**src/rtl/packet_buffer_pkg.sv**
```systemverilog
// Shared types and default sizes for the packet-buffer read side.
package packet_buffer_pkg;

  localparam int unsigned PB_NUM_LANES      = 4;
  localparam int unsigned PB_AXI_WIDTH      = 64;
  localparam int unsigned PB_LANE_IDX_WIDTH = 2;
  localparam int unsigned PB_STATS_WIDTH    = 32;

  typedef enum logic {
    RD_IDLE = 1'b0,
    RD_XFER = 1'b1
  } rd_arb_state_e;

endpackage : packet_buffer_pkg

```
**src/rtl/packet_buffer_rr_select.sv**
```systemverilog
// Round-robin lane picker: first valid lane after rr_ptr, wrapping, rr_ptr itself last.
module packet_buffer_rr_select
  import packet_buffer_pkg::*;
#(
  parameter int unsigned NUM_LANES = PB_NUM_LANES,
  parameter int unsigned IDX_WIDTH = PB_LANE_IDX_WIDTH
) (
  input  logic [NUM_LANES-1:0] valid_vec,
  input  logic [IDX_WIDTH-1:0] rr_ptr,
  output logic [IDX_WIDTH-1:0] grant_idx_c,
  output logic                 grant_valid_c
);

  int lane;

  // Scan offsets from farthest to nearest so the nearest valid lane wins.
  always_comb begin
    grant_idx_c   = '0;
    grant_valid_c = 1'b0;
    lane          = 0;
    for (int off = int'(NUM_LANES); off >= 1; off--) begin
      lane = (int'(rr_ptr) + off) % int'(NUM_LANES);
      if (valid_vec[IDX_WIDTH'(lane)]) begin
        grant_idx_c   = IDX_WIDTH'(lane);
        grant_valid_c = 1'b1;
      end
    end
  end

endmodule : packet_buffer_rr_select

```
**src/rtl/packet_buffer_read_arbiter.sv**
```systemverilog
// Drains NUM_LANES lane FIFOs onto one AXI-stream egress port with
// packet-granular round-robin grants and a single registered output stage.
// Optional per-lane packet counters: define PACKET_BUFFER_READ_STATS_EN.
module packet_buffer_read_arbiter
  import packet_buffer_pkg::*;
#(
  parameter int unsigned NUM_LANES             = PB_NUM_LANES,
  parameter int unsigned AXI_WIDTH             = PB_AXI_WIDTH,
  parameter int unsigned LANE_SELECT_IDX_WIDTH = PB_LANE_IDX_WIDTH
`ifdef PACKET_BUFFER_READ_STATS_EN
  ,
  parameter int unsigned STATS_WIDTH           = PB_STATS_WIDTH
`endif
) (
  input  logic                                 clk_i,
  input  logic                                 rst_i,
  input  logic [NUM_LANES-1:0][AXI_WIDTH-1:0]  lane_tdata_i,
  input  logic [NUM_LANES-1:0]                 lane_tvalid_i,
  input  logic [NUM_LANES-1:0]                 lane_tlast_i,
  output logic [NUM_LANES-1:0]                 lane_tready_o,
  output logic [AXI_WIDTH-1:0]                 m_tdata_o,
  output logic                                 m_tvalid_o,
  output logic                                 m_tlast_o,
  output logic [LANE_SELECT_IDX_WIDTH-1:0]     m_lane_o,
  input  logic                                 m_tready_i
`ifdef PACKET_BUFFER_READ_STATS_EN
  ,
  output logic [NUM_LANES-1:0][STATS_WIDTH-1:0] pkt_count_o
`endif
);

  localparam int unsigned IDX_W = LANE_SELECT_IDX_WIDTH;

  rd_arb_state_e    state_q, state_d;
  logic [IDX_W-1:0] rr_ptr_q, rr_ptr_d;
  logic [IDX_W-1:0] grant_q, grant_d;
  logic [IDX_W-1:0] sel_idx_c;
  logic             sel_valid_c;
  logic             out_ready_c;
  logic             accept_c;

  packet_buffer_rr_select #(
    .NUM_LANES (NUM_LANES),
    .IDX_WIDTH (IDX_W)
  ) u_rr_select (
    .valid_vec     (lane_tvalid_i),
    .rr_ptr        (rr_ptr_q),
    .grant_idx_c   (sel_idx_c),
    .grant_valid_c (sel_valid_c)
  );

  // State, round-robin pointer and current grant.
  always_ff @(posedge clk_i) begin
    if (rst_i) begin
      state_q  <= RD_IDLE;
      rr_ptr_q <= IDX_W'(NUM_LANES - 1);
      grant_q  <= '0;
    end else begin
      state_q  <= state_d;
      rr_ptr_q <= rr_ptr_d;
      grant_q  <= grant_d;
    end
  end

  // Arbitrate in IDLE; in XFER pop the granted lane while the output stage can take a beat.
  always_comb begin
    state_d       = state_q;
    rr_ptr_d      = rr_ptr_q;
    grant_d       = grant_q;
    lane_tready_o = '0;
    accept_c      = 1'b0;
    out_ready_c   = !m_tvalid_o || m_tready_i;
    case (state_q)
      RD_IDLE: begin
        if (sel_valid_c) begin
          grant_d  = sel_idx_c;
          rr_ptr_d = sel_idx_c;
          state_d  = RD_XFER;
        end
      end
      RD_XFER: begin
        lane_tready_o[grant_q] = out_ready_c;
        accept_c               = out_ready_c && lane_tvalid_i[grant_q];
        if (accept_c && lane_tlast_i[grant_q]) begin
          state_d = RD_IDLE;
        end
      end
      default: state_d = RD_IDLE;
    endcase
  end

  // Egress register: load on accept, otherwise drain on downstream ready.
  always_ff @(posedge clk_i) begin
    if (rst_i) begin
      m_tdata_o  <= '0;
      m_tvalid_o <= 1'b0;
      m_tlast_o  <= 1'b0;
      m_lane_o   <= '0;
    end else if (accept_c) begin
      m_tdata_o  <= lane_tdata_i[grant_q];
      m_tvalid_o <= 1'b1;
      m_tlast_o  <= lane_tlast_i[grant_q];
      m_lane_o   <= grant_q;
    end else if (m_tready_i) begin
      m_tvalid_o <= 1'b0;
    end
  end

`ifdef PACKET_BUFFER_READ_STATS_EN
  // Count packets leaving per source lane, saturating at all-ones.
  always_ff @(posedge clk_i) begin
    if (rst_i) begin
      pkt_count_o <= '0;
    end else if (m_tvalid_o && m_tready_i && m_tlast_o &&
                 (pkt_count_o[m_lane_o] != '1)) begin
      pkt_count_o[m_lane_o] <= pkt_count_o[m_lane_o] + STATS_WIDTH'(1);
    end
  end
`endif

endmodule : packet_buffer_read_arbiter
```
**config.mk**
```make
export PLATFORM = asap7
export DESIGN_NAME = packet_buffer_read_arbiter
export DESIGN_NICKNAME = d
export VERILOG_FILES = /design/src/rtl/packet_buffer_pkg.sv /design/src/rtl/packet_buffer_rr_select.sv /design/src/rtl/packet_buffer_read_arbiter.sv
export SDC_FILE = /design/constraint.sdc
export NUM_CORES = 1
export LEC_CHECK = 0
export BUFFER_PORTS_ARGS = -buffer_cell BUFx2_ASAP7_75t_R
export CAP_MARGIN = 40
export CORE_MARGIN = 2
export CORE_UTILIZATION = 25
export CORNER = TC
export CTS_CLUSTER_DIAMETER = 8
export DETAILED_ROUTE_END_ITERATION = 8
export PLACE_DENSITY_LB_ADDON = 0.15
export SLEW_MARGIN = 5
export SYNTH_ARGS = -nofsm -noshare
export SYNTH_HDL_FRONTEND = slang
export SYNTH_SLANG_ARGS = --single-unit
```
**constraint.sdc**
```tcl
# times in ps, capacitances in fF
create_clock -name clk_i -period 320 [get_ports clk_i]
set_input_delay 16 -clock clk_i [delete_from_list [all_inputs] [get_ports clk_i]]
set_output_delay 16 -clock clk_i [all_outputs]
set_load 1 [all_outputs]
```
==> results by group <==
Clock network
  • H-tree levels: 3
  • TritonCTS clock tree: done
  • Clock Root Buffer: BUFx4
  • Total CTS buffers: 9
  • Max clock buf depth: 2
  • Clock sinks: 73
  • Clock-pin slew on the worst setup and hold paths: 25 ps
  • Clock latency on the worst-skew pair: 65 ps
  • Cts repair resizes: 0

Timing
  • RSZ-0062 raised after global routing: yes
  • Fin crit share: 0.9640
  • Final Hold Viols: 0
  • Final hold slack: 5.443 ps
  • Pins Over Slew Limit: 0
  • Clk_skew: 4.720 ps
  • Max-slew headroom: 0.5566
  • Fmax: 3242 MHz
  • Fin crit period: 308.5 ps
  • TNS Setup: 0 ps
  • Setup violators final: 0
  • Worst slew pin tran: 141.9 ps

Cells and area
  • Area of the multi-input gates: 51.98 um^2
  • Final core utilization: 0.3419
  • Non-filler cells, final: 1210
  • Nets@finish: 1341
  • FF/Latch Area: 21.33 um^2
  • N_diodes: 0
  • Share of layout cells above drive strength 1: 0.6605
  • Filler cells: 1716
  • Area growth from synthesis to final layout: 34.23%

Critical path
  • Reg-to-Reg Start: state_q
  • Worst Path Arrival: 361 ps
  • Worst setup path endpoint: m_tdata_o[49]
  • Setup crit end kind: flip-flop
  • Slowest CP cell: DFFHQNx1
  • Worst Reg-to-Reg Cells: 6
  • Launch point of the worst path: state_q
  • Reg-to-reg setup timing slack: 12 ps
  • CP delay by family, top: simple AND/OR/NAND/NOR gates
  • Worst Path Required: 373 ps
  • Worst setup SP type: flip-flop
  • Crit path cell chain: INVx1, AND3x1, AOI22x1, BUFx24, NAND2x1, OA211x2
  • Worst reg2reg path endpoint: m_tdata_o[49]
  • Worst Path Buf+Inv: 2
  • Slowest Stage Delay on Critical Path: 67 ps
  • Worst setup path class: reg2reg
  • Worst Path Max Fanout: 80
  • Crit path depth: 6

Global route
  • First-pass GRT wire length: 4278 um
  • Gr usage total: 0.07026
  • Vias in the first global route: 7483
  • Final global-route overflow total: 0
  • Pin count of the biggest net entering global routing: 81

Floorplanning
  • Die area: 487.0 um^2
  • FP Rows: 66
  • Chip height: 22.07 um
  • Core area: 320.4 um^2
  • Starting Density: 0.2547
  • Ports: 339
  • Die X: 22.07 um

Routing
  • WL M2: 1039 um
  • Routed WL: 2923 um
  • Starting DRT DRC Count: 141
  • DR WL M4: 380 um
  • Remaining DRCs: 0
  • Detailed-route via count: 7521
  • Wire per inst: 2.416 um
  • M3 WL: 1112 um
  • DR vias/cell: 6.216
  • Initial DRT Pass Iterations: 4
  • DRT antenna net count: 0

Placed design
  • # port buffers: 338
  • Post-Place Cells: 1188
  • GP Congestion: 0.5549
  • DP Wirelength: 2342 um

Synthesis
  • Ranking of synthesized cells by area: DFFHQNx1 (26%), AND2x2 (14%), AO21x1 (14%), OA211x2 (9.9%), OA21x2 (8.0%)
  • Synthesis Warnings: 1
  • Top cell type's share of synthesized area: 0.2608
  • Netlist Area Pre-Place: 81.62 um^2
  • Biggest area consumer among synthesized cells: DFFHQNx1
  • Sequential area share after synthesis: 0.2608
  • Mapped Avg Cell Area: 0.1061 um^2
  • Syn nets: 1036
  • Syn Inst Count: 769
  • Distinct cell type count after synthesis: 20
  • Async set or reset register ratio after synthesis: 0
  • Post-synth top flop: DFFHQNx1
  • Register bit total from synthesis: 73

Power and ir drop
  • Peak VDD IR: 1.842 mV
  • Leak pwr: 0.09957 uW
  • Pwr dens: 9209 mW/mm^2

Outcome
  • Status: finished, final reports clean

Min path
  • Worst min-delay path category: in2reg
  • Worst hold start: lane_tvalid_i[0]

Flow run
  • Max-Cap Viols: 0
-- what timing repair did --
item | in CTS | in global routing
hold buffers | 7 | 0
setup buffers | 0 | 0
setup endpoints to repair | 0 | 1
hold endpoints to repair | 6 | 0
-- cell usage after synthesis (2+ instances only) --
master and number:
AOI21x1 3, AOI221x1 2, OA211x2 69, BUFx2 51, OA21x2 64, OR2x2 66
AO221x1 2, INVx1 78, AND2x2 134, DFFHQNx1 73, AO21x1 133, NAND2x1 71
AND3x1 3, BUFx3 14
-- tightest hold or removal path, delay by kind of cell --
kind                   cells  cell delay, ps
AO/OA/AOI/OAI              2              34
buffers and inverters      2              28
AND/OR/NAND/NOR            1               8
-- worst min path at each step --
stage | end | depth (start not counted) | slack [ps]
floorplan | m_tvalid_o | 2 | 34
global placement | m_tlast_o | 2 | 42
detailed placement | grant_q[0] | 2 | 43
CTS | rr_ptr_q[0] | 5 | 1
global route | m_tlast_o | 4 | 2
finish | rr_ptr_q[0] | 5 | 5
-- through the flow --
step | setup WS [ps] | total power (uW) | instance area (um^2)
2_1_floorplan | 48.67 | 716.1 | 81.62
3_3_place_gp | 38.76 | 846.6 | 107.5
3_5_place_dp | 35.94 | 846.1 | 107.5
4_1_cts | 29.47 | 1023 | 109.6
5_1_grt | -0.5684 | 1055 | 109.6
6_report | 11.52 | 1009 | 109.6
-- layout by cell type, fill, tap and decap left out, types with 2 or more instances in the layout --
cell / count
NAND2x1: 71
OA211x2: 69
BUFx10: 3
INVx1: 75
BUFx6f: 7
BUFx2: 345
AOI21x1: 3
AO221x1: 2
OA21x2: 64
DFFHQNx1: 71
BUFx3: 4
OR2x2: 66
BUFx4: 9
AO21x1: 133
INVx3: 4
INVx2: 2
AOI221x1: 2
AND2x2: 134
AND3x1: 3
-- cell type report --
| cell class | count | area share |
|---|---|---|
| Timing Repair Buffer | 359 | 0.2498 |
| Inverter | 78 | 0.03167 |
| Clock buffer | 11 | 0.01131 |
| Clock inverter | 4 | 0.002928 |
| Tap cell | 132 | 0.03513 |
| Sequential cell | 73 | 0.1947 |
| Multi-Input combinational cell | 553 | 0.4744 |
-- power by group --
part | switching [uW] | internal [uW] | leakage (uW)
clock | 104 | 75.1 | 0.00188
sequential | 27.1 | 327 | 0.0165
combinational | 192 | 284 | 0.0812
total | 323 | 686 | 0.0996
-- registers in the layout (all words and copies together) (netlist names) --
signal and count:
grant_q 2, m_lane_o 2, m_tdata_o 64, m_tlast_o 1, m_tvalid_o 1, rr_ptr_q 2, state_q 1
-- cells by family after synthesis --
logic type / share of synthesized area
compound gates: 0.3398
buf+inv: 0.1024
flops: 0.2608
simple gates: 0.2971
-- per-layer routing --
layer | up-vias | GRT usage | part of all wire
M1 | 3138 | - | -
M5 | 2 | 0.05409 | 0.13
M3 | 462 | 0.1157 | 0.38
M2 | 3668 | 0.1350 | 0.36
M6 | 0 | 0 | 0
M7 | - | 0 | 0
M4 | 251 | 0.04742 | 0.13
(Power assumes the default switching activity.)
